[config.mk]
export PLATFORM = ihp-sg13g2
export DESIGN_NAME = sine_nco
export DESIGN_NICKNAME = d
export VERILOG_FILES = /design/src/rtl/sine_nco_pkg.sv /design/src/rtl/sine_nco_phase_accumulator.sv /design/src/rtl/sine_nco.sv
export SDC_FILE = /design/constraint.sdc
export NUM_CORES = 1
export LEC_CHECK = 0
export BUFFER_PORTS_ARGS = -buffer_cell sg13g2_buf_2
export CAP_MARGIN = 15
export CORE_UTILIZATION = 25
export CTS_CLUSTER_SIZE = 5
export DETAILED_ROUTE_END_ITERATION = 7
export SETUP_SLACK_MARGIN = 0.02
export SYNTH_ARGS = -nofsm -noshare
export SYNTH_HDL_FRONTEND = slang
export SYNTH_SLANG_ARGS = --single-unit
[constraint.sdc]
create_clock -name clk -period 4.8 [get_ports clk]
set_input_delay 0.96 -clock clk [delete_from_list [all_inputs] [get_ports clk]]
set_output_delay 0.96 -clock clk [all_outputs]
set_load 0.05 [all_outputs]
[src/rtl/sine_nco_pkg.sv]
// Shared widths, midscale constant and quadrant helpers for the sine NCO.
package sine_pkg;

   localparam int PHASE_W_DEF = 32;
   localparam int ADDR_W_DEF  = 8;
   localparam int DATA_W_DEF  = 32;

   localparam logic [DATA_W_DEF-1:0] MIDSCALE =
      {1'b1, {(DATA_W_DEF-1){1'b0}}};

   typedef enum logic [1:0] {
      Q0 = 2'd0,
      Q1 = 2'd1,
      Q2 = 2'd2,
      Q3 = 2'd3
   } quad_t;

   // Odd quadrants walk the quarter-wave table backwards.
   function automatic logic [ADDR_W_DEF-1:0] rom_addr(
      input quad_t                 q,
      input logic [ADDR_W_DEF-1:0] idx
   );
      unique case (q)
         Q1, Q3:  rom_addr = ~idx;
         default: rom_addr = idx;
      endcase
   endfunction

endpackage

[src/rtl/sine_nco_phase_accumulator.sv]
// Phase accumulator with shadowed frequency word applied on carry-out.
module phase_accumulator #(
   parameter int PHASE_W = 32,
   parameter int OUT_W   = 10
) (
   input  logic               clk,
   input  logic               rst,
   input  logic               i_en,
   input  logic [PHASE_W-1:0] i_fcw,
   input  logic               i_fcw_load,
   input  logic               i_phase_rst,
   output logic [OUT_W-1:0]   o_phase_msb,
   output logic               o_wrap,
   output logic               o_fcw_pending
);

   logic [PHASE_W-1:0] r_phase;
   logic [PHASE_W-1:0] r_fcw;
   logic [PHASE_W-1:0] r_shadow;
   logic               r_pending;
   logic               r_wrap;
   logic [PHASE_W:0]   w_sum;
   logic               w_carry;
   logic               w_apply;

   assign w_sum   = {1'b0, r_phase} + {1'b0, r_fcw};
   assign w_carry = i_en & ~i_phase_rst & w_sum[PHASE_W];
   assign w_apply = w_carry | i_phase_rst;

   always_ff @(posedge clk or posedge rst) begin
      if (rst) begin
         r_phase   <= '0;
         r_fcw     <= '0;
         r_shadow  <= '0;
         r_pending <= 1'b0;
         r_wrap    <= 1'b0;
      end else begin
         if (i_phase_rst)
            r_phase <= '0;
         else if (i_en)
            r_phase <= w_sum[PHASE_W-1:0];
         r_wrap <= w_carry;
         if (i_fcw_load)
            r_shadow <= i_fcw;
         // A load landing on the apply edge bypasses the shadow.
         if (w_apply)
            r_fcw <= i_fcw_load ? i_fcw : r_shadow;
         if (w_apply)
            r_pending <= 1'b0;
         else if (i_fcw_load)
            r_pending <= 1'b1;
      end
   end

   assign o_phase_msb   = r_phase[PHASE_W-1 -: OUT_W];
   assign o_wrap        = r_wrap;
   assign o_fcw_pending = r_pending;

endmodule

[src/rtl/sine_nco.sv]
// Sine NCO: phase accumulator, quarter-wave ROM addressing, sign rebuild.
module sine_nco
   import sine_pkg::*;
#(
   parameter int PHASE_W = PHASE_W_DEF,
   parameter int ADDR_W  = ADDR_W_DEF,
   parameter int DATA_W  = DATA_W_DEF
) (
   input  logic               clk,
   input  logic               rst,
   input  logic               i_en,
   input  logic [PHASE_W-1:0] i_fcw,
   input  logic               i_fcw_load,
   input  logic               i_phase_rst,
   output logic [ADDR_W-1:0]  o_rom_addr,
   input  logic [DATA_W-1:0]  i_rom_data,
   output logic [DATA_W-1:0]  o_data,
   output logic               o_valid,
   output logic               o_wrap,
   output logic               o_fcw_pending
);

   localparam logic [DATA_W-1:0] MID =
      {1'b1, {(DATA_W-1){1'b0}}};

   logic [ADDR_W+1:0] w_phase;
   quad_t             w_quad;
   logic [ADDR_W-1:0] w_idx;
   logic [DATA_W-1:0] w_mag;
   logic              w_neg;

   logic [ADDR_W-1:0] r_addr;
   quad_t             r_quad1;
   quad_t             r_quad2;
   logic              r_v1;
   logic              r_v2;
   logic [DATA_W-1:0] r_data;
   logic              r_valid;

   phase_accumulator #(
      .PHASE_W (PHASE_W),
      .OUT_W   (ADDR_W + 2)
   ) u_acc (
      .clk           (clk),
      .rst           (rst),
      .i_en          (i_en),
      .i_fcw         (i_fcw),
      .i_fcw_load    (i_fcw_load),
      .i_phase_rst   (i_phase_rst),
      .o_phase_msb   (w_phase),
      .o_wrap        (o_wrap),
      .o_fcw_pending (o_fcw_pending)
   );

   assign w_quad = quad_t'(w_phase[ADDR_W+1 -: 2]);
   assign w_idx  = w_phase[ADDR_W-1:0];
   assign w_mag  = i_rom_data & ~MID;
   assign w_neg  = (r_quad2 == Q2) || (r_quad2 == Q3);

   always_ff @(posedge clk or posedge rst) begin
      if (rst) begin
         r_addr  <= '0;
         r_quad1 <= Q0;
         r_quad2 <= Q0;
         r_v1    <= 1'b0;
         r_v2    <= 1'b0;
         r_data  <= MID;
         r_valid <= 1'b0;
      end else begin
         r_addr  <= rom_addr(w_quad, w_idx);
         r_quad1 <= w_quad;
         r_v1    <= i_en & ~i_phase_rst;
         r_quad2 <= r_quad1;
         r_v2    <= r_v1;
         r_valid <= r_v2;
         // Magnitude is below midscale, so neither branch overflows.
         if (r_v2)
            r_data <= w_neg ? MID - w_mag : MID + w_mag;
      end
   end

   assign o_rom_addr = r_addr;
   assign o_data     = r_data;
   assign o_valid    = r_valid;

endmodule

### Yosys cells after proc, flatten, opt, wreduce, memory -nomap -nowiden

Index checks and enable logic that the tools add are counted.

| storage, ports and cells | value |
|---|---|
| register bits | 145 |
| input bits | 69 |
| word-level logic and storage cells | 35 |

| cells by class | value |
|---|---|
| add/sub/neg operators | 3 |
| eq/ne operators | 4 |
| muxes and demuxes | 7 |
| bitwise gates (word level) | 5 |
| reductions and logical operators | 4 |

Operators by type and width:

| kind | count |
|---|---|
| 2-to-1 mux 32 bit | 4 |
| adder 32 x 32 -> 33 bit | 1 |
| adder 32 x 31 -> 32 bit, first input constant | 1 |
| subtractor 32 x 31 -> 32 bit, first input constant | 1 |
| 2-to-1 mux 8 bit | 1 |
| inverter 8 bit | 1 |
| == test 2 bit, second input constant | 3 |
| nonzero test 2 bit | 2 |
| AND 1 bit | 2 |
| == test 2 x 1 -> 1 bit, second input constant | 1 |
| 2-to-1 mux 1 bit | 2 |
| OR reduction 2 bit | 1 |
| logical OR 1 bit | 1 |
| inverter 1 bit | 1 |
| bitwise OR 1 bit | 1 |

### Depth between registers and ports, before layout

Gate-level depths: netlist of the first run.

| logic depth | value |
|---|---|
| word-level depth | 5 |
| mapped depth | 15 |
| gate-level depth less buffers | 10 |

### By module

Synthesis of the first run repeated with hierarchy kept, for this count alone.

| second synthesis, totals | value |
|---|---|
| cells, all modules | 795 |
| area total of the unflattened synthesis | 14307.8 um2 |

By module, submodules not included:

| module | instances | cells each | area an instance (um2) | seq. area each (um2) |
|---|---|---|---|---|
| phase_accumulator | 1 | 559 | 10147.5 | 4800.9 |
| sine_nco | 1 | 236 | 4160.3 | 2204.5 |

### Worst setup path before layout of the first run

No wires, ideal clock.

| timing path | value |
|---|---|
| path kind | input-to-reg |
| start | in i_rom_data[0] |
| end | reg r_data[30] (netlist: o_data[30]) |
| data arrival time | 2.307 ns |
| path slack | 2.364 ns |
| cell stages on the path | 11 |
| cells stage by stage | or3_1 buf_2 nor4_2 nand3b_1 nor4_2 nand3_1 or2_1 or3_1 o21ai_1 xor2_1 a21oi_1 |

| on the way | value |
|---|---|
| cells in the longest elaborated chain, start to end | 2 |
| elaborated cells on any way between the ends | 3 |
| those cells by class | add/sub (2); mux (1) |

RTL lines:

| what | RTL line | source |
|---|---|---|
| start: declaration | sine_nco.sv:16 | `input logic [DATA_W-1:0] i_rom_data,` |
| adder 32 x 31 -> 32 bit or subtractor 32 x 31 -> 32 bit (tied branches) | sine_nco.sv:78 | `r_data <= w_neg ? MID - w_mag : MID + w_mag;` |
| 2-to-1 mux 32 bit (*) | sine_nco.sv:78 |  |
| end signal: assignment | sine_nco.sv:78 |  |
| end: declaration | sine_nco.sv:37 | `logic [DATA_W-1:0] r_data;` |

Mark *: on every way between the ends. The rest lies on a longest branch, timed or not.
A chain may end at the register's enable or synchronous reset.

### Worst setup path after layout of the first run

| timing path | value |
|---|---|
| start | reg u_acc.r_fcw[8] |
| end | reg u_acc.r_fcw[10] |

| on the way | value |
|---|---|
| cells in the longest elaborated chain, start to end | 3 |

RTL lines:

| what | RTL line | source |
|---|---|---|
| start: declaration | sine_nco_phase_accumulator.sv:18 | `logic [PHASE_W-1:0] r_fcw;` |
| start signal: assignment | sine_nco_phase_accumulator.sv:47 | `r_fcw <= i_fcw_load ? i_fcw : r_shadow;` |
| adder 32 x 32 -> 33 bit | sine_nco_phase_accumulator.sv:26 | `assign w_sum = {1'b0, r_phase} + {1'b0, r_fcw};` |
| AND 1 bit | sine_nco_phase_accumulator.sv:27 | `assign w_carry = i_en & ~i_phase_rst & w_sum[PHASE_W];` |
| bitwise OR 1 bit | sine_nco_phase_accumulator.sv:28 | `assign w_apply = w_carry \| i_phase_rst;` |

Every way passes these cells.

==> qor.yml, run 1 <==
status: "finished, violations left"
violations: "fanout limit"
diodes: 0
grt_max_degree: 17
startpoint_type: "flip-flop"
cts-resized-gates: 0
placed_cells: 1147
viasPerCell: 6.174
skew_ns: 0.008814
synth_top_cell_area_share_pct: 42.67
yosysSeqAreaShare_pct: 42.67
synthTopCellsByArea: "dfrbpq_1 (43%), nor2_1 (5.8%), mux2_1 (5.0%)"
area_growth_pct: 12.17
final_cells: 1211
max_freq_mhz: 362.4
routed-wl-metal4_um: 466
clk_pin_slew_ns: 0.02
drive_above_1_share_pct: 14.62
syn_nets: 1106
drc: 0
clk_path_buf_depth: 3
rsz0062_at_grt: "no"
num_rows: 67
h-tree-depth: 5
vias: 7477
die_x_um: 291.3
cap_violations: 0
cts_tree: "built"
path_cells: "xnor2_1 -> or3_1 -> or4_2 -> nor3_2 -> o21ai_1 -> nand3_1 -> nand4_1 -> a21oi_2 -> buf_1 -> buf_1 -> buf_1 -> buf_1 -> nand3b_1 -> nand4_1"
stdcell_area_um2: 18410
routed-wl-metal3_mm: 14.40
metal2_length_mm: 16.11
clk_latency_ns: 0.38
cts_buffers: 49
gp_congestion: 0.4681
dr.first_iter.drc_count: 445
slowest_delay_ns: 0.27
cts.sinks: 143
tap-cell-count: 0
dr.pass1.iters: 4
yosysTopAreaCell: "dfrbpq_1"
switching_share_pct: 29.44
synth_area_um2: 16420
die_h_um: 291.3
initial_core_util_pct: 25.34
overflow: 0
synthCells: 1037
fin_crit_ns: 2.760
crit_top_cell: "buf_1"
port_buffers: 110
setup.worst_path.end_class: "flip-flop"
core_um2: 64790
grt_pass1_wl_mm: 49.31
holdWs_ns: 0.1920
drv_slew: 0
crit_type: "flip-flop to flip-flop"
cp.arrival_ns: 2.99
vdd_drop_max_v: 0.006059
powerDensity_nw_per_um2: 286.3
p_comb_share_pct: 28.7
ant_nets: 0
syn_avg_cell_area_um2: 15.83
fin_crit_sh_pct: 57.49
crit_buf_inv: 4
wl_per_cell_um: 25.58
critical-path-top-delay-family: "simple AND/OR/NAND/NOR gates"
hp-class: "flip-flop to flip-flop"
synth-seq-cells: 143
slew_headroom_pct: 85.21
p_int_mw: 3.717
grt_pass1_vias: 7721
dieArea_um2: 84830
layout.nets: 1267
cp_slowest_cell: "dfrbpq_1"
cts_hold_buf: 0
totalWireLength_mm: 30.97
cts-root-buf: "buf_8"
synth_cell_type_count: 40
crit_required_ns: 5.04
pin_count: 112
post-cts-setup-buffers: 0
fin_setup_tns_ns: 0
p_seq_share_pct: 43.9
worstMarginPinSlew_ns: 0.3708
power_frac_clock_pct: 27.4
p_leak_nw: 2995
track_usage_pct: 4.868
dp_hpwl_mm: 23.86
finalSetupViolations: 0
cp_max_fo: 8
dpl_cell_area_um2: 16830
finalHoldViolCount: 0
grt_antenna_before_repair: 0
drv_fanout: 1
yosys_warnings: 1
p_sw_mw: 1.552
top_layer: "Metal4"
## area by class of cell
| type | count | area (µm²) |
|---|---|---|
| clock buffers | 49 | 1504 |
| clock inverters | 15 | 81.65 |
| fillers | 4364 | 46380 |
| inverters | 37 | 203.2 |
| multi-input cells | 761 | 7925 |
| flip-flops and latches | 143 | 7005 |
| repair buffers | 206 | 1695 |
## worst reg2reg max path, delay by kind of cell, from the launching register on
kind / cells / stage delay (ns)
simple gates: 7 / 1.12
buf+inv: 4 / 0.70
compound gates: 2 / 0.42
flops: 1 / 0.27
xor+xnor: 1 / 0.11
## placed cells by master, fill, tap and decap left out, drive strengths merged, types with 4 or more instances in the layout
cell type	netlist	layout
and3	5	5
a221oi	13	13
nor2	132	132
o21ai	80	80
or3	11	11
nand2b	11	11
a21oi	57	57
nor4	10	10
inv	37	52
buf	91	255
nand3	51	51
nand2	88	88
nor3	24	24
nand4	40	40
xnor2	37	37
or2	9	9
nand3b	39	39
nor2b	32	32
and4	4	4
and2	6	6
xor2	47	47
dfrbpq	143	143
a21o	10	10
a22oi	6	6
mux2	48	48
## Yosys cell counts, drive strengths merged
master	count
nand3b	39
a21o	10
nor3	24
nand4	40
nor2	132
nor2b	32
xor2	47
nor4	10
and2	6
nand3	51
or2	9
buf	91
nand2	88
a221oi	13
a22oi	6
and4	4
and3	5
mux2	48
or3	11
xnor2	37
dlygate4sd2	5
o21ai	80
or4	1
a21oi	57
nand2b	11
dfrbpq	143
inv	37
## metal layers
| metal | GRT usage (%) | up-vias |
|---|---|---|
| Metal5 | 0 | - |
| Metal3 | 8.216 | 93 |
| Metal2 | 11.52 | 3403 |
| Metal1 | - | 3981 |
| Metal4 | 0.03026 | 0 |
## state kept, by name (all words and copies together) (netlist names), 8 cells and up
signal and cells:
u_acc.r_phase 32, u_acc.r_fcw 32, u_acc.r_shadow 32, o_data 32, o_rom_addr 8
## logic make-up (layout without fill, tap and decap cells)
group	after synthesis	after routing	synth area share (%)
compound gates	166	166	9.957
flops	143	143	42.67
xor+xnor	84	84	7.427
simple gates	463	463	25.55
buf+inv	133	307	9.052
mux	48	48	5.338
## per-stage QoR
step           setup slack (ns)  utilization, %  power, mW
4_1_cts                   2.034           28.42      5.297
3_3_place_gp              2.046           25.97      3.795
6_report                  2.040           28.42      5.272
2_1_floorplan             1.193               -      3.639
3_5_place_dp              2.023           25.97      3.833
5_1_grt                   1.781           28.42      5.552
## power by group through the flow
| stage | combinational, mW | clock, mW | sequential (mW) |
|---|---|---|---|
| floorplan | 1.27 | 0 | 2.37 |
| global placement | 1.48 | 0 | 2.32 |
| detailed placement | 1.50 | 0 | 2.33 |
| CTS | 1.51 | 1.46 | 2.32 |
| global route | 1.67 | 1.53 | 2.36 |
| finish | 1.51 | 1.44 | 2.31 |
## path summary, 6_finish.rpt
| check | start | to | slack [ns] | cells after the start |
|---|---|---|---|---|
| worst min-delay path | r_quad1[1] | r_quad2[1] | 0.19 | 0 |
| min in group asynchronous | rst | o_rom_addr[7] | 0.97 | 2 |
| max in group asynchronous | rst | u_acc.r_fcw[16] | 2.79 | 6 |
| worst min register to register | r_quad1[1] | r_quad2[1] | 0.19 | 0 |
| worst max-delay path | u_acc.r_fcw[8] | u_acc.r_fcw[10] | 2.04 | 14 |
| worst max register to register | u_acc.r_fcw[8] | u_acc.r_fcw[10] | 2.04 | 14 |
Power figures use the tool's default switching activity.
==> inputs of run 2 (changes only) <==
ABC_AREA = 1   (was default)
clock period = 2.3 ns   (was 4.8 ns; I/O delays follow)
==> qor.yml, run 2 <==
finalSetupViolations: 47
initial_core_util_pct: 25.33
pin_count: 112
cp_slowest_cell: "dfrbpq_2"
dr.pass1.iters: 4
grt_pass1_vias: 7131
synth_cell_type_count: 28
drv_slew: 0
num_rows: 61
p_leak_nw: 2341
r2r_slack_ns: -0.31
die_h_um: 268.2
crit_start: "u_acc.r_fcw[0]"
r2r_end: "u_acc.r_phase[12]"
dp_hpwl_mm: 20.27
drc: 0
die_x_um: 268.2
slew_headroom_pct: 82.89
crit_type: "flip-flop to flip-flop"
grt_antenna_before_repair: 0
cts-root-buf: "buf_8"
track_usage_pct: 5.456
diodes: 0
syn_nets: 924
clk_path_buf_depth: 3
layout.nets: 1302
worstMarginPinSlew_ns: 0.4289
synthCells: 855
r2r_start: "u_acc.r_fcw[0]"
yosys_warnings: 1
totalWireLength_mm: 29.38
skew_ns: 0.005968
yosys.cell_count.top_type: "dfrbpq_1"
cts.sinks: 143
synth_ff_type: "dfrbpq_1"
powerDensity_nw_per_um2: 450.3
crit_required_ns: 2.55
fin_crit_sh_pct: 113.7
drive_above_1_share_pct: 26.00
n_fill_cell: 3446
utilization_pct: 34.03
finalHoldViolCount: 0
yosysSeqAreaShare_pct: 51.53
drv_fanout: 1
metal2_length_mm: 14.99
viasPerCell: 5.421
synth_top_cells_by_count: "dfrbpq_1 (143), nand2_1 (113), nor2_1 (101)"
max_freq_mhz: 382.5
synth_area_um2: 13600
area_growth_pct: 34.37
dr.first_iter.drc_count: 231
routed-wl-metal4_um: 805
cp-endpoint: "u_acc.r_phase[12]"
cp_max_fo: 3
final_common_cell: "buf_1"
hp-class: "flip-flop to flip-flop"
h-tree-depth: 5
cp.arrival_ns: 2.86
layout_common_cells: "buf_1 (222), dfrbpq_1 (139), buf_2 (122), nand2_2 (103), nor2_1 (96)"
fin_crit_ns: 2.615
yosysTopAreaCell: "dfrbpq_1"
cts_buffers: 49
port_buffers: 110
rsz0062_at_grt: "yes"
core_um2: 53680
crit_top_cell: "buf_1"
dp_slack_ns: -0.4599
grt_pass1_wl_mm: 46.45
r2r.worst_path.cells: 34
syn_avg_cell_area_um2: 15.90
status: "finished, violations left"
tap-cell-count: 0
grt_max_degree: 17
vias: 6754
cap_violations: 0
synthTopCellsByArea: "dfrbpq_1 (52%), nand2_2 (6.6%), nand2_1 (6.0%)"
ant_nets: 0
routed-wl-metal3_mm: 13.59
synth-seq-cells: 143
slowest_delay_ns: 0.19
violations: "fanout limit, setup timing"
setup.worst_path.end_class: "flip-flop"
wl_per_cell_um: 23.58
vdd_drop_max_v: 0.007343
timing.final.ws_setup_ns: -0.3145
cts_tree: "built"
synth_top_cell_area_share_pct: 51.53
startpoint_type: "flip-flop"
clk_pin_slew_ns: 0.03
gp_congestion: 0.5277
overflow: 0
dieArea_um2: 71930
clk_latency_ns: 0.37
==> run 2: changes by cell type after synthesis, sizes merged, moves of 27 or more <==
cell    previous run  this run
nand2             88       196
buf               91        32
nand4             40         1
inv               37        74
nand3b            39         2
o21ai             80        50
nor2             132       105
==> run 2: worst max-delay path, delay by kind of cell (launching register included) <==
| kind | cells | cell delay [ns] |
|---|---|---|
| buffers and inverters | 17 | 1.17 |
| AND/OR/NAND/NOR | 15 | 0.94 |
| flip-flops | 1 | 0.19 |
| AO/OA/AOI/OAI | 2 | 0.18 |
==> run 2: per-layer routing <==
layer	track usage (%)	vias to the layer above	part of all wire, %
Metal1	-	3629	-
Metal5	0	-	0
Metal2	12.92	2990	51
Metal3	9.058	135	46
Metal4	0.2389	0	2.7
==> run 2: through the flow <==
step | std cells | hold slack, ns | instance area [µm²] | power [mW] | setup TNS [ns]
2_1_floorplan | 855 | 0.1836 | 13630 | 4.724 | -2.782
3_3_place_gp | 1063 | 0.1851 | 15380 | 5.083 | -7.492
6_report | 1246 | 0.1899 | 18270 | 8.226 | -9.127
3_5_place_dp | 1063 | 0.1842 | 15380 | 5.110 | -9.727
4_1_cts | 1264 | 0.1877 | 18260 | 8.217 | -4.510
5_1_grt | 1246 | 0.1849 | 18270 | 8.541 | -21.17
==> run 2: how the worst min path moves through the flow <==
stage                     cells after the start          to  slack (ns)  startpoint
after floorplan                               0  r_quad2[1]        0.18  r_quad1[1]
after global placement                        0        r_v2        0.19        r_v1
after detailed placement                      0  r_quad2[1]        0.18  r_quad1[1]
after CTS                                     0  r_quad2[1]        0.19  r_quad1[1]
after global routing                          0  r_quad2[1]        0.18  r_quad1[1]
final                                         0  r_quad2[1]        0.19  r_quad1[1]
==> run 2: layout make-up <==
| class | instances | area [µm²] | share of cell area (%) |
|---|---|---|---|
| Sequential cell | 143 | 7013 | 38.39 |
| Multi-Input combinational cell | 606 | 6009 | 32.90 |
| Timing Repair Buffer | 359 | 3224 | 17.65 |
| Clock buffer | 49 | 1504 | 8.234 |
| Inverter | 74 | 435.5 | 2.384 |
| Clock inverter | 15 | 81.65 | 0.4470 |
==> run 2: timing repair <==
item | CTS | global route
gates resized for setup | 32 | 30
pin swaps | 12 | 23
hold buffers | 0 | 0
setup buffers | 137 | 48
endpoints found under the setup margin | 43 | 61
==> run 2: cells by family after synthesis <==
logic type             Yosys count  synth area share, %
flip-flops                     143                51.53
buffers and inverters          106                5.125
AND/OR/NAND/NOR                411                26.32
XOR/XNOR                        42                4.484
AO/OA/AOI/OAI                  121                8.274
multiplexers                    32                4.271
==> run 2: power by group <==
part / internal (mW) / switching [mW] / total (mW)
Sequential: 3.76 / 0.136 / 3.89
Clock: 2.08 / 0.924 / 3.01
Combinational: 0.520 / 0.806 / 1.33
==> inputs of run 3 (changes only) <==
CTS_CLUSTER_SIZE = 7   (was 5)
GPL_TIMING_DRIVEN = 0   (was default)
==> qor.yml, run 3 (synthesized netlist as in run 2, its figures left out) <==
viasPerCell: 5.777
wl_per_cell_um: 26.90
clk_pin_slew_ns: 0.03
crit_required_ns: 2.54
grt_antenna_before_repair: 0
port_buffers: 109
drv_fanout: 1
crit_start: "u_acc.r_phase[1]"
num_rows: 61
vdd_drop_max_v: 0.006617
cap_violations: 0
totalWireLength_mm: 34.56
h-tree-depth: 5
layout.nets: 1341
crit_type: "flip-flop to flip-flop"
gp_congestion: 0.5243
startpoint_type: "flip-flop"
core_um2: 53680
setup.worst_path.end_class: "flip-flop"
vias: 7423
status: "finished, violations left"
die_x_um: 268.2
finalSetupViolations: 63
dr.first_iter.drc_count: 368
r2r_slack_ns: -0.91
path_depth: 39
dp_slack_ns: -0.6950
crit_buf_inv: 30
finalHoldViolCount: 0
fin_crit_sh_pct: 139.8
slew_headroom_pct: 87.64
pin_count: 112
r2r_start: "u_acc.r_phase[1]"
rsz0062_at_grt: "yes"
grt_max_degree: 17
cp-endpoint: "u_acc.r_phase[5]"
p_leak_nw: 2334
max_freq_mhz: 311.1
die_h_um: 268.2
powerDensity_nw_per_um2: 447.1
timing.final.ws_setup_ns: -0.9144
critical-path-top-delay-family: "buffers and inverters"
cts.sinks: 143
final_common_cell: "buf_1"
fin_setup_tns_ns: -30.49
drive_above_1_share_pct: 26.46
dp_hpwl_mm: 21.48
worstMarginPinSlew_ns: 0.3098
grt_pass1_wl_mm: 48.70
grt_pass1_vias: 7138
fin_crit_ns: 3.214
drc: 0
cp.arrival_ns: 3.46
utilization_pct: 34.70
ant_nets: 0
cp_slowest_cell: "dfrbpq_2"
cts_tree: "built"
dieArea_um2: 71930
initial_core_util_pct: 25.33
violations: "fanout limit, setup timing"
track_usage_pct: 5.824
hp-class: "flip-flop to flip-flop"
dr.pass1.iters: 5
layout_common_cells: "buf_1 (241), dfrbpq_1 (140), buf_2 (136), nand2_2 (100), nor2_1 (97)"
diodes: 0
area_growth_pct: 36.99
cts_buffers: 49
r2r.worst_path.cells: 39
crit_top_cell: "buf_1"
clk_latency_ns: 0.38
skew_ns: 0.01432
tap-cell-count: 0
cts_hold_buf: 0
slowest_delay_ns: 0.19
cts-root-buf: "buf_8"
clk_path_buf_depth: 3
r2r_end: "u_acc.r_phase[5]"
cp_max_fo: 3
drv_slew: 0
overflow: 0
[run 3: cell types whose count changed in the layout (fill, tap and decap cells not counted)]
cell	change
a21oi_1	-1
a21oi_2	+1
buf_1	+19
buf_2	+14
buf_4	+3
buf_8	+3
dfrbpq_1	+1
dfrbpq_2	-1
inv_2	+1
inv_8	-1
nand2_1	+3
nand2_2	-3
nor2_1	+1
nor2_2	-1
[run 3: final cells by class]
class	count	area, µm²
plain buffers	32	317.5
clock buffers	49	1504
clock inverters	15	81.65
fillers	3361	35050
inverters	74	424.6
multi-input cells	606	6000
flip-flops and latches	143	7011
repair buffers	366	3286
[run 3: power breakdown]
part | switching, mW | internal (mW)
Combinational | 0.863 | 0.547
Clock | 0.941 | 2.08
Sequential | 0.136 | 3.76
Total | 1.94 | 6.38
[run 3: worst min path at each step]
stage | startpoint | to | slack [ns] | depth (start not counted)
CTS | r_quad1[1] | r_quad2[1] | 0.17 | 0
detailed placement | r_v1 | r_v2 | 0.18 | 0
global route | r_quad1[1] | r_quad2[1] | 0.17 | 0
finish | r_quad1[1] | r_quad2[1] | 0.19 | 0
floorplan | r_quad1[1] | r_quad2[1] | 0.18 | 0
global placement | r_quad1[1] | r_quad2[1] | 0.18 | 0
[run 3: stage by stage]
step / total power, mW / hold slack, ns / std cells / instance area (µm²)
final: 8.327 / 0.1875 / 1285 / 18620
after global routing: 8.625 / 0.1747 / 1285 / 18620
after global placement: 5.043 / 0.1849 / 964 / 14620
after CTS: 8.196 / 0.1698 / 1222 / 17820
after floorplan: 4.724 / 0.1836 / 855 / 13630
after detailed placement: 5.079 / 0.1842 / 1018 / 15010
[run 3: timing repair]
item / CTS / global route
gates resized for setup: 27 / 67
pin swaps: 10 / 34
setup endpoints to repair: 46 / 62
gates cloned: 0 / 0
setup buffers: 141 / 139
[run 3: per-layer routing]
| metal | vias up | track usage [%] | part of all wire, % | wire length, µm |
|---|---|---|---|---|
| Metal1 | 3706 | - | - | - |
| Metal2 | 3376 | 13.77 | 49 | 16800 |
| Metal3 | 337 | 9.584 | 44 | 15140 |
| Metal4 | 4 | 0.3823 | 7.6 | 2616 |
| Metal5 | - | 0 | 0.038 | 13 |
